`src/rtl/memory_access_pkg.sv`:
```
// rtl/memory_access_pkg.sv - size codes, MemRW bit positions, FSM encoding and timeout default for the MEM stage
package memory_access_pkg;

   localparam logic [1:0] DSIZE_BYTE = 2'b00;
   localparam logic [1:0] DSIZE_HALF = 2'b01;
   localparam logic [1:0] DSIZE_WORD = 2'b10;

   localparam int MEMRW_STORE = 0;
   localparam int MEMRW_LOAD  = 1;

   localparam int TIMEOUT_DEFAULT = 15;

   typedef enum logic [1:0] {
      ST_IDLE = 2'd0,
      ST_WAIT = 2'd1,
      ST_HOLD = 2'd2
   } state_t;

endpackage

```
`src/rtl/mem_lane_align.sv`:
```
// rtl/mem_lane_align.sv - store byte-lane/strobe generation and load shift/extend
module mem_lane_align
   import memory_access_pkg::*;
(
   input  logic [1:0]  addr_lo,
   input  logic [1:0]  dsize,
   input  logic        is_unsigned,
   input  logic [31:0] store_data,
   input  logic [31:0] rdata,
   output logic [3:0]  be,
   output logic [31:0] wdata,
   output logic [31:0] load_data
);

   logic [1:0]  offset;
   logic [31:0] shifted;

   // Address bits below the access size are ignored, so offset drops them.
   always_comb begin
      offset = 2'b00;
      be     = 4'b1111;
      wdata  = store_data;
      case (dsize)
         DSIZE_BYTE: begin
            offset = addr_lo;
            be     = 4'b0001 << addr_lo;
            wdata  = {4{store_data[7:0]}};
         end
         DSIZE_HALF: begin
            offset = {addr_lo[1], 1'b0};
            be     = 4'b0011 << {addr_lo[1], 1'b0};
            wdata  = {2{store_data[15:0]}};
         end
         default: ;
      endcase
      shifted = rdata >> {offset, 3'b000};
      case (dsize)
         DSIZE_BYTE: load_data = {{24{~is_unsigned & shifted[7]}}, shifted[7:0]};
         DSIZE_HALF: load_data = {{16{~is_unsigned & shifted[15]}}, shifted[15:0]};
         default:    load_data = shifted;
      endcase
   end

endmodule

```
`src/rtl/memory_access.sv`:
```
// rtl/memory_access.sv - RV32 MEM stage with req/ready data port, timeout and HOLD buffer; optional MEM_MISALIGN_TRAP_EN
module memory_access
   import memory_access_pkg::*;
#(
   parameter int TIMEOUT_CYCLES = TIMEOUT_DEFAULT
) (
   input  logic        clk,
   input  logic        rst,
   input  logic        keep,
   input  logic        nop,
   input  logic [31:0] ALU_co_pype,
   input  logic [31:0] read_data2_pype2,
   input  logic [4:0]  WReg_pype2,
   input  logic [2:0]  writeback_control_pype2,
   input  logic [31:0] PCp4_pype2,
   input  logic [2:0]  funct3_pype2,
   input  logic [1:0]  MemRW_pype2,
   input  logic [1:0]  dsize_pype2,
   output logic        dmem_req,
   output logic        dmem_we,
   output logic [31:0] dmem_addr,
   output logic [31:0] dmem_wdata,
   output logic [3:0]  dmem_be,
   input  logic        dmem_ready,
   input  logic [31:0] dmem_rdata,
   output logic        mem_stall,
   output logic [31:0] ALU_co_pype3,
   output logic [31:0] load_data_pype3,
   output logic [31:0] PCp4_pype3,
   output logic [4:0]  WReg_pype3,
   output logic [2:0]  writeback_control_pype3,
   output logic        bus_err_pype3,
   output logic        exc_misalign_pype3,
   output logic [31:0] mem_badaddr_pype3
);

   localparam logic [7:0] TIMEOUT_LAST = 8'(TIMEOUT_CYCLES - 1);

   state_t      state, state_next;
   logic [7:0]  cnt, cnt_next;
   logic [31:0] cap_alu, cap_data, cap_pc;
   logic [4:0]  cap_wreg;
   logic [2:0]  cap_wbc;
   logic [1:0]  cap_dsize;
   logic        cap_uns, cap_st, cap_ld;
   logic [31:0] buf_load;
   logic        buf_err;

   logic        use_cap, sel_uns, sel_st, sel_ld;
   logic [31:0] sel_alu, sel_data, sel_pc;
   logic [4:0]  sel_wreg;
   logic [2:0]  sel_wbc;
   logic [1:0]  sel_dsize;
   logic [3:0]  lane_be;
   logic [31:0] lane_wdata, lane_load;

   logic        req, stall, cap_en, buf_en, wb_en, wb_clr, res_err;
   logic [31:0] res_load;
   logic [2:0]  res_wbc;
   logic        unused_funct3;

   assign unused_funct3 = ^funct3_pype2[1:0];

   // Outside IDLE the request and the pass-through fields come from the capture registers.
   assign use_cap   = (state != ST_IDLE);
   assign sel_alu   = use_cap ? cap_alu   : ALU_co_pype;
   assign sel_data  = use_cap ? cap_data  : read_data2_pype2;
   assign sel_pc    = use_cap ? cap_pc    : PCp4_pype2;
   assign sel_wreg  = use_cap ? cap_wreg  : WReg_pype2;
   assign sel_wbc   = use_cap ? cap_wbc   : writeback_control_pype2;
   assign sel_dsize = use_cap ? cap_dsize : dsize_pype2;
   assign sel_uns   = use_cap ? cap_uns   : funct3_pype2[2];
   assign sel_st    = use_cap ? cap_st    : MemRW_pype2[MEMRW_STORE];
   assign sel_ld    = use_cap ? cap_ld    : MemRW_pype2[MEMRW_LOAD];

   mem_lane_align u_lane (
      .addr_lo     (sel_alu[1:0]),
      .dsize       (sel_dsize),
      .is_unsigned (sel_uns),
      .store_data  (sel_data),
      .rdata       (dmem_rdata),
      .be          (lane_be),
      .wdata       (lane_wdata),
      .load_data   (lane_load)
   );

`ifdef MEM_MISALIGN_TRAP_EN
   logic misalign, res_exc;
   assign misalign = ((dsize_pype2 == DSIZE_HALF) && ALU_co_pype[0]) ||
                     ((dsize_pype2 == DSIZE_WORD) && (ALU_co_pype[1:0] != 2'b00));
`endif

   always_comb begin
      state_next = state;
      cnt_next   = cnt;
      req        = 1'b0;
      stall      = 1'b0;
      cap_en     = 1'b0;
      buf_en     = 1'b0;
      wb_en      = 1'b0;
      wb_clr     = 1'b0;
      res_err    = 1'b0;
      res_load   = sel_ld ? lane_load : 32'd0;
      res_wbc    = sel_wbc;
`ifdef MEM_MISALIGN_TRAP_EN
      res_exc    = 1'b0;
`endif
      case (state)
         ST_IDLE: begin
            if (!keep) begin
               if (nop) begin
                  wb_clr = 1'b1;
               end else if (|MemRW_pype2) begin
`ifdef MEM_MISALIGN_TRAP_EN
                  if (misalign) begin
                     wb_en    = 1'b1;
                     res_exc  = 1'b1;
                     res_load = 32'd0;
                     res_wbc  = 3'd0;
                  end else
`endif
                  begin
                     req = 1'b1;
                     if (dmem_ready) begin
                        wb_en = 1'b1;
                     end else begin
                        cap_en     = 1'b1;
                        stall      = 1'b1;
                        state_next = ST_WAIT;
                     end
                  end
               end else begin
                  wb_en = 1'b1;
               end
            end
         end
         ST_WAIT: begin
            req   = 1'b1;
            stall = 1'b1;
            if (dmem_ready || (cnt == TIMEOUT_LAST)) begin
               cnt_next = 8'd0;
               res_err  = ~dmem_ready;
               if (!dmem_ready) begin
                  res_load = 32'd0;
                  res_wbc  = 3'd0;
               end
               if (keep) begin
                  buf_en     = 1'b1;
                  state_next = ST_HOLD;
               end else begin
                  wb_en      = 1'b1;
                  state_next = ST_IDLE;
               end
            end else begin
               cnt_next = cnt + 8'd1;
            end
         end
         ST_HOLD: begin
            stall    = 1'b1;
            res_err  = buf_err;
            res_load = buf_load;
            if (buf_err) res_wbc = 3'd0;
            if (!keep) begin
               wb_en      = 1'b1;
               state_next = ST_IDLE;
            end
         end
         default: state_next = ST_IDLE;
      endcase
   end

   assign dmem_req   = rst & req;
   assign mem_stall  = rst & stall;
   assign dmem_we    = dmem_req & sel_st;
   assign dmem_addr  = dmem_req ? {sel_alu[31:2], 2'b00} : 32'd0;
   assign dmem_wdata = dmem_req ? lane_wdata : 32'd0;
   assign dmem_be    = dmem_req ? lane_be : 4'd0;

   always_ff @(posedge clk or negedge rst) begin
      if (!rst) begin
         state                   <= ST_IDLE;
         cnt                     <= 8'd0;
         cap_alu                 <= 32'd0;
         cap_data                <= 32'd0;
         cap_pc                  <= 32'd0;
         cap_wreg                <= 5'd0;
         cap_wbc                 <= 3'd0;
         cap_dsize               <= 2'd0;
         cap_uns                 <= 1'b0;
         cap_st                  <= 1'b0;
         cap_ld                  <= 1'b0;
         buf_load                <= 32'd0;
         buf_err                 <= 1'b0;
         ALU_co_pype3            <= 32'd0;
         load_data_pype3         <= 32'd0;
         PCp4_pype3              <= 32'd0;
         WReg_pype3              <= 5'd0;
         writeback_control_pype3 <= 3'd0;
         bus_err_pype3           <= 1'b0;
`ifdef MEM_MISALIGN_TRAP_EN
         exc_misalign_pype3      <= 1'b0;
         mem_badaddr_pype3       <= 32'd0;
`endif
      end else begin
         state <= state_next;
         cnt   <= cnt_next;
         if (cap_en) begin
            cap_alu   <= ALU_co_pype;
            cap_data  <= read_data2_pype2;
            cap_pc    <= PCp4_pype2;
            cap_wreg  <= WReg_pype2;
            cap_wbc   <= writeback_control_pype2;
            cap_dsize <= dsize_pype2;
            cap_uns   <= funct3_pype2[2];
            cap_st    <= MemRW_pype2[MEMRW_STORE];
            cap_ld    <= MemRW_pype2[MEMRW_LOAD];
         end
         if (buf_en) begin
            buf_load <= res_load;
            buf_err  <= res_err;
         end
         if (wb_clr) begin
            ALU_co_pype3            <= 32'd0;
            load_data_pype3         <= 32'd0;
            PCp4_pype3              <= 32'd0;
            WReg_pype3              <= 5'd0;
            writeback_control_pype3 <= 3'd0;
            bus_err_pype3           <= 1'b0;
`ifdef MEM_MISALIGN_TRAP_EN
            exc_misalign_pype3      <= 1'b0;
            mem_badaddr_pype3       <= 32'd0;
`endif
         end else if (wb_en) begin
            ALU_co_pype3            <= sel_alu;
            load_data_pype3         <= res_load;
            PCp4_pype3              <= sel_pc;
            WReg_pype3              <= sel_wreg;
            writeback_control_pype3 <= res_wbc;
            bus_err_pype3           <= res_err;
`ifdef MEM_MISALIGN_TRAP_EN
            exc_misalign_pype3      <= res_exc;
            mem_badaddr_pype3       <= res_exc ? ALU_co_pype : 32'd0;
`endif
         end
      end
   end

`ifndef MEM_MISALIGN_TRAP_EN
   assign exc_misalign_pype3 = 1'b0;
   assign mem_badaddr_pype3  = 32'd0;
`endif

endmodule
```
`config.mk`:
```
export PLATFORM = ihp-sg13g2
export DESIGN_NAME = memory_access
export DESIGN_NICKNAME = d
export VERILOG_FILES = /design/src/rtl/memory_access_pkg.sv /design/src/rtl/mem_lane_align.sv /design/src/rtl/memory_access.sv
export SDC_FILE = /design/constraint.sdc
export NUM_CORES = 1
export LEC_CHECK = 0
export ABC_CLOCK_PERIOD_IN_PS = 4800
export BUFFER_PORTS_ARGS = -buffer_cell sg13g2_buf_2
export CAP_MARGIN = 20
export CORE_AREA = 18 18 315 318
export DETAILED_ROUTE_END_ITERATION = 12
export DIE_AREA = 0 0 333 336
export HOLD_SLACK_MARGIN = 0.08
export MAX_ROUTING_LAYER = Metal4
export SETUP_SLACK_MARGIN = 0.05
export SLEW_MARGIN = 15
export SYNTH_ARGS = -nofsm -noshare
export SYNTH_HDL_FRONTEND = slang
export SYNTH_HIERARCHICAL = 1
export SYNTH_SLANG_ARGS = --single-unit
```
`constraint.sdc`:
```
create_clock -name clk -period 4.8 [get_ports clk]
set_input_delay 0.72 -clock clk [delete_from_list [all_inputs] [get_ports clk]]
set_output_delay 0.72 -clock clk [all_outputs]
set_load 0.01 [all_outputs]
```
Yosys cells after proc, flatten, opt, wreduce, memory -nomap -nowiden. Index checks and enable logic that the tools add are counted.

Output and inout port bits: 209. Input port bits: 148. Logic and storage cells: 118. Flip-flop bits (word level): 257.

Shift operators: 3. Equal/unequal tests: 10. Mux-type cells: 70. Reduce and logical (&&, ||, !) cells: 8. Bitwise logic cells: 7. $add $sub $neg: 1.

Operator list (number): 32-bit 2-to-1 mux (14); 32-bit one-hot mux with 2 select lines (3); 32-bit by 5-bit >> shifter with 32-bit output (1); 1-bit 2-to-1 mux (26); 3-bit 2-to-1 mux (6); 2-bit 2-to-1 mux (8); 5-bit 2-to-1 mux (3); 2-bit inequality test (second input constant) (6); 8-bit by 1-bit adder with 8-bit output (second input constant) (1); 8-bit by 4-bit equality test with 1-bit output (second input constant) (1); 8-bit 2-to-1 mux (1); 4-bit one-hot mux with 2 select lines (1); 1-bit one-hot mux with 2 select lines (3); 2-bit one-hot mux with 3 select lines (1); 3-bit one-hot mux with 2 select lines (1); 6-bit AND reduction (1); 1-bit bitwise AND (5); 2-bit by 1-bit equality test with 1-bit output (second input constant) (2); 2-bit zero test (2); 4-bit 2-to-1 mux (1); 2-bit one-hot mux with 2 select lines (1); 2-bit nonzero test (2); 2-bit OR reduction (2); 1-bit by 2-bit << shifter with 4-bit output (first input constant) (1); 5 further kinds (6).

Longest topological paths before layout. Gate-level depths: netlist (run 1).

Depth after elaboration: 13. Mapped depth: 14. Depth with buffers taken out: 8.

Cells and area by module. The synthesis (run 1) kept the hierarchy.

By module, submodules not included: memory_access (instances 1, area an instance 22370.3 um^2, seq. area each 12590.1 um^2, cells an instance 1104); mem_lane_align (instances 1, area an instance 2046.6 um^2, seq. area each 0.0 um^2, cells an instance 181).

Least setup slack after synthesis (run 1). No wires, ideal clock.

Path kind: register to output. From: reg state[0]. To: out dmem_wdata[30]. Setup slack: 2456 ps. Buffers on the path: 6. Cell stages (with the launch flop): 13. Arrival: 1624 ps. Required time: 4080 ps. Cell sequence: dfrbpq_1 -> buf_2 -> or2_1 -> buf_4 -> buf_2 -> buf_1 -> mux2_1 -> buf_1 -> buf_1 -> nor2b_1 -> a21oi_1 -> o21ai_1 -> and2_1.

Longest elaborated chain between the ends: 5. Elaborated cells on any way between the ends: 11. Those cells by class: eq/ne (2); mux (5); bitwise (1); reduce/logical (3).

Ends and longest elaborated chain: from (decl) (RTL line memory_access.sv:39) `state_t state, state_next;`; from (signal assigned) (RTL line memory_access.sv:205) `state <= state_next;`; 2-bit nonzero test (*) (RTL line memory_access.sv:65) `assign use_cap = (state != ST_IDLE);`; 2-bit 2-to-1 mux (*) (RTL line memory_access.sv:71) `assign sel_dsize = use_cap ? cap_dsize : dsize_pype2;`; named net sel_dsize[0] (RTL line memory_access.sv:53) `logic [1:0] sel_dsize;`; 2-bit by 1-bit equality test with 1-bit output / 2-bit zero test (equally long branches) (RTL line mem_lane_align.sv:23) `case (dsize)`; 32-bit one-hot mux with 2 select lines (*) (RTL line mem_lane_align.sv:23); named net lane_wdata[30] (RTL line memory_access.sv:55) `logic [31:0] lane_wdata, lane_load;`; 32-bit 2-to-1 mux (*) (RTL line memory_access.sv:176) `assign dmem_wdata = dmem_req ? lane_wdata : 32'd0;`; to (decl) (RTL line memory_access.sv:22) `output logic [31:0] dmem_wdata,`.

Mark *: on every way through the listed nets, which the timed path passes. The rest lies on a longest branch.

Worst setup path in the final report (run 1).
From: reg state[1]. To: out dmem_wdata[30].

Elaborated cells on any way between the ends: 11. Those cells by class: eq/ne (2); mux (5); bitwise (1); reduce/logical (3).

RTL lines: 2-bit nonzero test (RTL line memory_access.sv:65); 32-bit 2-to-1 mux (RTL line memory_access.sv:67) `assign sel_data = use_cap ? cap_data : read_data2_pype2;`; named net sel_data[6] (RTL line memory_access.sv:50) `logic [31:0] sel_alu, sel_data, sel_pc;`; 32-bit one-hot mux with 2 select lines (RTL line mem_lane_align.sv:23); named net lane_wdata[30] (RTL line memory_access.sv:55); 32-bit 2-to-1 mux (RTL line memory_access.sv:176).

The timed path passes the listed nets, and every way through them passes these cells.

==> results of run 1 <==
-- cell usage in the layout, fill, tap and decap left out --
master,instances
or3_1,2
nor4_2,2
xnor2_1,1
nand2_1,35
nor3_1,5
buf_2,319
or2_1,2
buf_1,175
buf_16,50
inv_1,90
nand2b_1,36
nand3b_1,2
inv_4,1
and2_1,101
o21ai_1,142
nand4_1,6
nor4_1,1
xor2_1,6
nor2b_1,14
a22oi_1,35
tielo,35
nand3_1,73
a21oi_1,14
mux2_1,268
nand2_2,2
a221oi_1,10
dfrbpq_1,257
a21o_1,4
nor2_1,21
mux4_1,7
-- where the power goes --
part	switching, mW	total (mW)	internal [mW]
registers	0.164	3.70	3.53
clock network	0.708	2.23	1.51
logic	0.535	1.09	0.552
-- state kept, by name (all words and copies together) (netlist names), 2 cells and up --
name,flops
cap_pc,32
writeback_control_pype3,3
PCp4_pype3,32
cap_wbc,3
load_data_pype3,32
cap_dsize,2
cap_alu,32
cap_wreg,5
buf_load,32
ALU_co_pype3,32
state,2
WReg_pype3,5
cap_data,32
cnt,8
-- cell families after synthesis --
group | count (synthesis) | share of synthesized area [%]
and+or+nand+nor | 302 | 11.0
buffers and inverters | 238 | 7.80
DFF | 257 | 51.6
xor gates and xnor gates | 7 | 0.416
AOI/OAI and AO/OA | 205 | 8.15
muxes | 275 | 21.0
other | 1 | 0.0297
-- critical path: stages (launching register included) --
cell      delay (ns)
dfrbpq_1        0.25
or2_1           0.26
buf_1           0.27
buf_1           0.23
buf_1           0.20
buf_1           0.22
buf_1           0.18
mux2_1          0.19
nor2b_1         0.12
a21oi_1         0.04
o21ai_1         0.09
and2_1          0.13
buf_2           0.10
-- per-layer routing --
layer   up-vias  share of wire, %
Metal1     5390                 -
Metal2     4982                53
Metal3      178                46
Metal4        0               1.5
Metal5        -                 0
-- worst max path at each step --
stage | end | slack (ns) | cells after the start
after detailed placement | dmem_addr[28] | 1.71 | 9
after floorplan | dmem_wdata[30] | 2.46 | 12
final | dmem_wdata[30] | 1.53 | 12
after global routing | dmem_wdata[30] | 1.22 | 12
after global placement | dmem_addr[28] | 1.72 | 9
after CTS | dmem_wdata[30] | 1.45 | 12
-- cells in the mapped netlist, types with 4 or more instances --
cell type,instances,area (sq um)
inv_1,89,484
nand2b_1,36,327
and2_1,101,916
dfrbpq_1,257,12600
a22oi_1,35,380
buf_2,38,345
buf_1,89,646
nor3_1,5,45.4
nand2_1,35,254
nor2_1,21,152
a21o_1,4,50.8
o21ai_1,142,1290
nand3_1,73,662
a21oi_1,14,127
nand4_1,6,65.3
nor2b_1,14,127
mux4_1,7,267
buf_8,9,212
xor2_1,6,87.1
buf_4,11,160
a221oi_1,10,145
mux2_1,268,4860
-- per-stage QoR --
step | worst slack [ns] | std cells | hold WS (ns) | total power [mW] | cell area [sq um]
after floorplan | 2.46 | 1319 | 0.263 | 4.39 | 24700
after global placement | 1.72 | 1665 | 0.272 | 4.78 | 27400
after detailed placement | 1.71 | 1665 | 0.282 | 4.81 | 27400
after CTS | 1.45 | 1716 | 0.290 | 7.05 | 29700
after global routing | 1.22 | 1716 | 0.309 | 7.27 | 29700
final | 1.53 | 1716 | 0.287 | 7.01 | 29700
-- layout make-up --
type / count / area, sq um / share of cell area [%]
tie: 35 / 254 / 0.855
multi-input combinational: 789 / 9920 / 33.4
sequential: 257 / 12600 / 42.4
clock inverter: 1 / 5.44 / 0.0183
inverter: 90 / 495 / 1.67
timing repair buffer: 494 / 4160 / 14.0
clock buffer: 50 / 2270 / 7.64
==> results by group, run 1 <==
Status
  • Status: finished, final reports clean

Drt
  • Metal4 wire length: 883 um
  • Via count: 10600
  • Drt pass-1 iters: 5
  • DRC Markers: 0
  • WL Metal3: 26100 um
  • Post-DRT Antenna Nets: 0
  • Total wire length: 57300 um
  • Vias/cell: 6.15
  • Metal2 wire length: 30300 um
  • DR WL/cell: 33.4 um
  • DRT iter0 DRCs: 608

Clock tree
  • Hold_buf cts: 0
  • Clock buffer depth: 3
  • Reg clk slew, reported paths: 0.03 ns
  • Clk Tree Root Cell: buf_16
  • CTS tree: done
  • Sink Count: 257
  • H-tree depth: 3
  • Clock Latency Late Sink: 0.27 ns
  • Post-CTS Setup Repair Bufs: 0
  • Post-CTS Resized: 0
  • Num CTS Buffers: 42

Floorplanning
  • Starting Density: 27.6%
  • Top Ports: 357
  • Tapcell Cnt: 0
  • Die width: 333 um
  • Num rows: 79
  • DIE HEIGHT: 336 um
  • Full die area: 112000 sq um
  • CORE AREA: 88600 sq um

Critical path
  • Reg2reg start: state[1]
  • Critical Path RT: 4.08 ns
  • Critical path endpoint category: output port
  • R2r worst-path depth: 12
  • RR Endpoint: buf_load[30]
  • Crit path launch: state[1]
  • WS Path Type: reg -> out
  • Worst Path Arrival: 2.55 ns
  • Reg2reg setup slack: 2.19 ns
  • Critical-path maximum fanout: 8
  • Startpoint Class: register

Synthesis
  • Synth Instances: 1285
  • Top_reg_cell synth: dfrbpq_1
  • Yosys warns: 4
  • Synthesized area: 24400 sq um
  • Seq/Total Area, Yosys: 51.6%
  • Synthesized area per cell: 19.0 sq um
  • Distinct cells, synth: 32
  • Flop and latch count out of synthesis: 257

Worst hold path
  • Hold path start: buf_err
  • Worst hold path type: reg -> reg
  • Hold Path Stages: 2
  • WHS Endpoint: buf_err

STA
  • Measured slew at the worst slew-check pin: 0.684 ns
  • Final setup violating endpoints: 0
  • Max-fanout violation count: 0
  • Max Clk Rate: 305 MHz
  • Setup TNS: 0 ns
  • RSZ-0062 raised after global routing: no
  • Fin crit share: 68.2%
  • Slew margin rel.: 72.7%
  • Layout Skew: 0.00586 ns
  • Final Hold Vio Count: 0
  • Max-slew violation count: 0
  • Post-layout min period: 3.27 ns

Power
  • Peak VDD IR: 2.40 mV
  • Total power divided by cell area: 236 nW/um^2
  • Pleak: 3880 nW

Placed design
  • Hpwl dp: 46200 um
  • Port Buffer Count: 319
  • Gpl congestion: 0.715

GRT
  • Number of antenna violations at the first check in global routing: 0
  • Vias in the first global route: 11400
  • GRT overflow: 0
  • Metal3 usage: 10.8%
  • GR Metal4 Demand/Resource: 0.0536%
  • Metal2 Use GR: 15.7%
  • Total Routing Usage GR: 9.04%
  • Busiest grt layer: Metal2
  • Pin count of the biggest net entering global routing: 9
  • First-pass GRT wire length: 84300 um

Cells and area
  • Nets: 1857
  • Post-layout util: 33.5%
  • P&R area growth vs syn: 21.6%
  • Layout fillers: 5626
  • Ant. Diodes: 0
  • Share of layout cells above drive strength 1: 21.8%

Run
  • Max_cap viols: 0
(Power assumes the default switching activity.)
==> inputs of run 2 (changes only) <==
--- a/config.mk
+++ b/config.mk
@@ -5,7 +5,7 @@
 export SDC_FILE = /design/constraint.sdc
 export NUM_CORES = 1
 export LEC_CHECK = 0
-export ABC_CLOCK_PERIOD_IN_PS = 4800
+export ABC_CLOCK_PERIOD_IN_PS = 3100
 export BUFFER_PORTS_ARGS = -buffer_cell sg13g2_buf_2
 export CAP_MARGIN = 20
 export CORE_AREA = 18 18 315 318
==> constraint.sdc (replaced) <==
create_clock -name clk -period 3.1 [get_ports clk]
set_input_delay 0.465 -clock clk [delete_from_list [all_inputs] [get_ports clk]]
set_output_delay 0.465 -clock clk [all_outputs]
set_load 0.01 [all_outputs]
==> run 2 against run 1 <==
Net effect:
- first-iteration DRC count decreased by 18%
- critical path type unchanged
- clock-buffer cell count unchanged
- highest routed layer unchanged
- via count decreased by 1.5%
- power increased by 54%
- sequential power increased by 55%
- final cell count increased by 0.29%
==> results by group, run 2 (same netlist as run 1, synthesis figures left out) <==
Status
  • Status: finished, final reports clean

Power
  • Peak VDD IR: 3.60 mV
  • Total power divided by cell area: 364 nW/um^2
  • Total Power: 10.8 mW
  • Pleak: 3880 nW

Floorplanning
  • Die width: 333 um
  • DIE HEIGHT: 336 um
  • Tapcell Cnt: 0
  • CORE AREA: 88600 sq um
  • Starting Density: 27.6%
  • Top Ports: 357
  • Full die area: 112000 sq um
  • Num rows: 79

Clock tree
  • Clock buffer depth: 3
  • H-tree depth: 3
  • Hold_buf cts: 0
  • Post-CTS Setup Repair Bufs: 0
  • Reg clk slew, reported paths: 0.03 ns
  • Post-CTS Resized: 0
  • Num CTS Buffers: 42
  • Clock Latency Late Sink: 0.27 ns
  • CTS tree: done
  • Clk Tree Root Cell: buf_16
  • Sink Count: 257

Worst hold path
  • Hold path start: buf_err
  • Worst hold path type: reg -> reg

Drt
  • Via count: 10400
  • Total wire length: 56600 um
  • DR WL/cell: 32.9 um
  • Drt pass-1 iters: 5
  • DRC Markers: 0
  • DRT iter0 DRCs: 498
  • Vias/cell: 6.04
  • Post-DRT Antenna Nets: 0

Placed design
  • Port Buffer Count: 319
  • Placed cell count: 1670
  • Setup WS pre-CTS: 0.652 ns
  • Gpl congestion: 0.714
  • Hpwl dp: 46200 um
  • Dpl cell area: 27500 sq um

Critical path
  • Critical-path maximum fanout: 8
  • Reg2reg start: state[1]
  • Critical Path RT: 2.63 ns
  • Startpoint Class: register
  • Reg2reg setup slack: 0.69 ns
  • Critical path endpoint category: output port
  • Worst Path Arrival: 2.19 ns
  • Crit path launch: state[1]
  • WS Path Type: reg -> out

STA
  • Fin crit share: 85.7%
  • Slew margin rel.: 85.1%
  • Final Worst Setup Slack: 0.443 ns
  • Layout Skew: 0.00742 ns
  • Max-slew violation count: 0
  • Max-fanout violation count: 0
  • Final setup violating endpoints: 0
  • RSZ-0062 raised after global routing: no
  • Measured slew at the worst slew-check pin: 0.373 ns
  • Final Hold Vio Count: 0
  • Post-layout min period: 2.66 ns
  • Max Clk Rate: 376 MHz
  • Worst hold margin: 0.285 ns
  • Setup TNS: 0 ns

Cells and area
  • Area taken by multi-input logic gates: 9920 sq um
  • Post-layout util: 33.6%
  • Fin area: 29700 sq um
  • Share of layout cells above drive strength 1: 22.0%
  • Ant. Diodes: 0
  • P&R area growth vs syn: 21.8%
  • FF/Latch Area: 12600 sq um
  • Fin cells: 1721
  • Most common cell after layout, fill and taps aside: buf_2
  • Most frequent cells in the layout: buf_2 (324), mux2_1 (268), dfrbpq_1 (257), buf_1 (175), o21ai_1 (142)
  • Layout fillers: 5656
  • Nets: 1862

GRT
  • First-pass GRT wire length: 83600 um
  • GRT overflow: 0
  • Total Routing Usage GR: 9.00%
  • Vias in the first global route: 11300
  • Number of antenna violations at the first check in global routing: 0
  • Pin count of the biggest net entering global routing: 9

Run
  • Max_cap viols: 0
[run 2: changes by cell type in the layout (fill, tap and decap cells not counted), sizes merged]
| cell | before | now |
|---|---|---|
| buf | 544 | 549 |
[run 2: layout make-up]
| class | instances | share of cell area [%] |
|---|---|---|
| clock buffers | 50 | 7.63 |
| clock inverters | 1 | 0.0183 |
| inverters | 90 | 1.67 |
| multi-input cells | 789 | 33.3 |
| flip-flops and latches | 257 | 42.3 |
| tie cells | 35 | 0.854 |
| repair buffers | 499 | 14.2 |
[run 2: path summary, 6_finish.rpt]
check / cells after the start / end
setup / recovery: 8 / dmem_addr[29]
hold / removal: 2 / buf_err
setup reg to reg: 10 / PCp4_pype3[20]
hold reg to reg: 2 / buf_err
max in group asynchronous: 8 / cap_pc[13]
min in group asynchronous: 2 / buf_load[24]
[run 2: metal layers]
layer / up-vias / share of wire, % / routed length (um) / global-route usage [%]
Metal1: 5409 / - / - / -
Metal2: 4832 / 53 / 29900 / 15.7
Metal3: 147 / 46 / 25800 / 10.7
Metal4: 0 / 1.7 / 937 / 0.0689
Metal5: - / 0 / 0 / -
[run 2: worst max-delay path, cell delays in order, from the launching register on]
cell and delay, ns:
dfrbpq_1 0.24, or2_1 0.30, buf_2 0.24, buf_1 0.24
buf_1 0.24, buf_1 0.26, mux2_1 0.23, and2_1 0.09
buf_2 0.08
[run 2: report_power, final]
part           total [mW]  switching, mW  internal (mW)
registers            5.72          0.252           5.47
clock network        3.43           1.08           2.34
logic                1.67          0.818          0.856
total                10.8           2.15           8.67
==> inputs of run 3 (changes only) <==
--- a/config.mk
+++ b/config.mk
@@ -13,6 +13,7 @@
 export DIE_AREA = 0 0 333 336
 export HOLD_SLACK_MARGIN = 0.08
 export MAX_ROUTING_LAYER = Metal4
+export REMOVE_ABC_BUFFERS = 1
 export SETUP_SLACK_MARGIN = 0.05
 export SLEW_MARGIN = 15
 export SYNTH_ARGS = -nofsm -noshare
==> run 3 against run 2 <==
Net effect:
- design area is 0.20% higher
- non-clock buffer count up 3
- fmax grew 2.0%
- clock-buffer cell count is the same
- critical endpoint is now dmem_wdata[26]
- largest power group unchanged
- highest routed layer unchanged
==> results by group, run 3 (same netlist as run 1, synthesis figures left out) <==
Status
  • Status: finished, final reports clean

Clock tree
  • Clock buffer depth: 3
  • H-tree depth: 3
  • Sink Count: 257
  • Post-CTS Resized: 0
  • Post-CTS Setup Repair Bufs: 0
  • Num CTS Buffers: 42
  • Clock Latency Late Sink: 0.27 ns
  • Clk Tree Root Cell: buf_16
  • Reg clk slew, reported paths: 0.02 ns
  • Hold_buf cts: 0
  • CTS tree: done

Cells and area
  • Share of layout cells above drive strength 1: 22.2%
  • Nets: 1865
  • Post-layout util: 33.6%
  • Most frequent cells in the layout: buf_2 (324), mux2_1 (268), dfrbpq_1 (257), buf_1 (174), o21ai_1 (142)
  • Area taken by multi-input logic gates: 9920 sq um
  • Most common cell after layout, fill and taps aside: buf_2
  • FF/Latch Area: 12600 sq um
  • Ant. Diodes: 0
  • Layout fillers: 5686
  • P&R area growth vs syn: 22.0%

Floorplanning
  • Starting Density: 27.6%
  • Full die area: 112000 sq um
  • Num rows: 79
  • DIE HEIGHT: 336 um
  • Top Ports: 357
  • Tapcell Cnt: 0
  • CORE AREA: 88600 sq um
  • Die width: 333 um

STA
  • RSZ-0062 raised after global routing: no
  • Max Clk Rate: 384 MHz
  • Final setup violating endpoints: 0
  • Worst hold margin: 0.285 ns
  • Setup TNS: 0 ns
  • Post-layout min period: 2.61 ns
  • Final Hold Vio Count: 0
  • Slew margin rel.: 71.6%
  • Layout Skew: 0.00711 ns
  • Max-slew violation count: 0
  • Max-fanout violation count: 0
  • Fin crit share: 84.1%
  • Measured slew at the worst slew-check pin: 0.712 ns

Run
  • Max_cap viols: 0

GRT
  • First-pass GRT wire length: 86400 um
  • Total Routing Usage GR: 9.25%
  • Vias in the first global route: 11500
  • Pin count of the biggest net entering global routing: 9
  • GRT overflow: 0
  • Number of antenna violations at the first check in global routing: 2

Placed design
  • Port Buffer Count: 319
  • Gpl congestion: 0.720
  • Hpwl dp: 47400 um

Critical path
  • Worst Path Arrival: 2.14 ns
  • Critical path endpoint category: output port
  • R2r worst-path depth: 10
  • Critical-path maximum fanout: 8
  • Startpoint Class: register
  • Critical Path RT: 2.63 ns
  • WS Path Type: reg -> out

Drt
  • DRC Markers: 0
  • Via count: 10500
  • DRT iter0 DRCs: 481
  • Drt pass-1 iters: 4
  • Total wire length: 58700 um
  • Post-DRT Antenna Nets: 0
  • Vias/cell: 6.08
  • DR WL/cell: 34.0 um

Worst hold path
  • Hold Path Stages: 2
  • Worst hold path type: reg -> reg

Power
  • Pleak: 3870 nW
  • Total power divided by cell area: 365 nW/um^2
  • Peak VDD IR: 5.69 mV
## run 3: changes by cell type in the layout (fill, tap and decap cells not counted), sizes merged
cell / delta
buf: +3
## run 3: layout make-up
class | instances | area share, %
tie cells | 35 | 0.852
clock buffers | 50 | 7.61
repair buffers | 502 | 14.3
inverters | 90 | 1.66
clock inverters | 1 | 0.0183
flip-flops and latches | 257 | 42.2
multi-input cells | 789 | 33.3
## run 3: worst paths after layout
| path | slack (ns) | endpoint | start |
|---|---|---|---|
| min in group asynchronous | 0.65 | ALU_co_pype3[8] | rst |
| max in group asynchronous | 1.30 | cap_pc[4] | rst |
| worst max register to register | 0.81 | ALU_co_pype3[18] | state[1] |
| worst min-delay path | 0.28 | buf_err | buf_err |
| worst min register to register | 0.28 | buf_err | buf_err |
| worst max-delay path | 0.49 | dmem_wdata[26] | state[1] |
## run 3: report_power, final
group          internal, mW  total, mW  switching, mW
combinational         0.861       1.68          0.822
clock                  2.34       3.45           1.10
sequential             5.47       5.73          0.259
## run 3: layer usage
| layer | wire (um) | vias up | GRT usage, % |
|---|---|---|---|
| Metal1 | - | 5407 | - |
| Metal4 | 896 | 0 | 0.153 |
| Metal3 | 26000 | 122 | 10.8 |
| Metal5 | 0 | - | - |
| Metal2 | 31800 | 4951 | 16.3 |
## run 3: metrics by stage
stage	total power, mW	area, sq um	instances	worst slack (ns)
global route	11.3	29800	1724	0.274
global placement	7.41	27500	1673	0.724
CTS	10.9	29800	1724	0.430
finish	10.9	29800	1724	0.494
detailed placement	7.46	27500	1673	0.690
floorplan	6.89	23300	1171	-6.28
## run 3: worst max-delay path, cell delays in order, from the launching register on
cell      delay (ns)
dfrbpq_1        0.24
or2_1           0.25
buf_4           0.22
buf_1           0.21
buf_1           0.22
mux2_1          0.21
nor2b_1         0.12
a21oi_1         0.05
o21ai_1         0.14
and2_1          0.12
buf_2           0.09
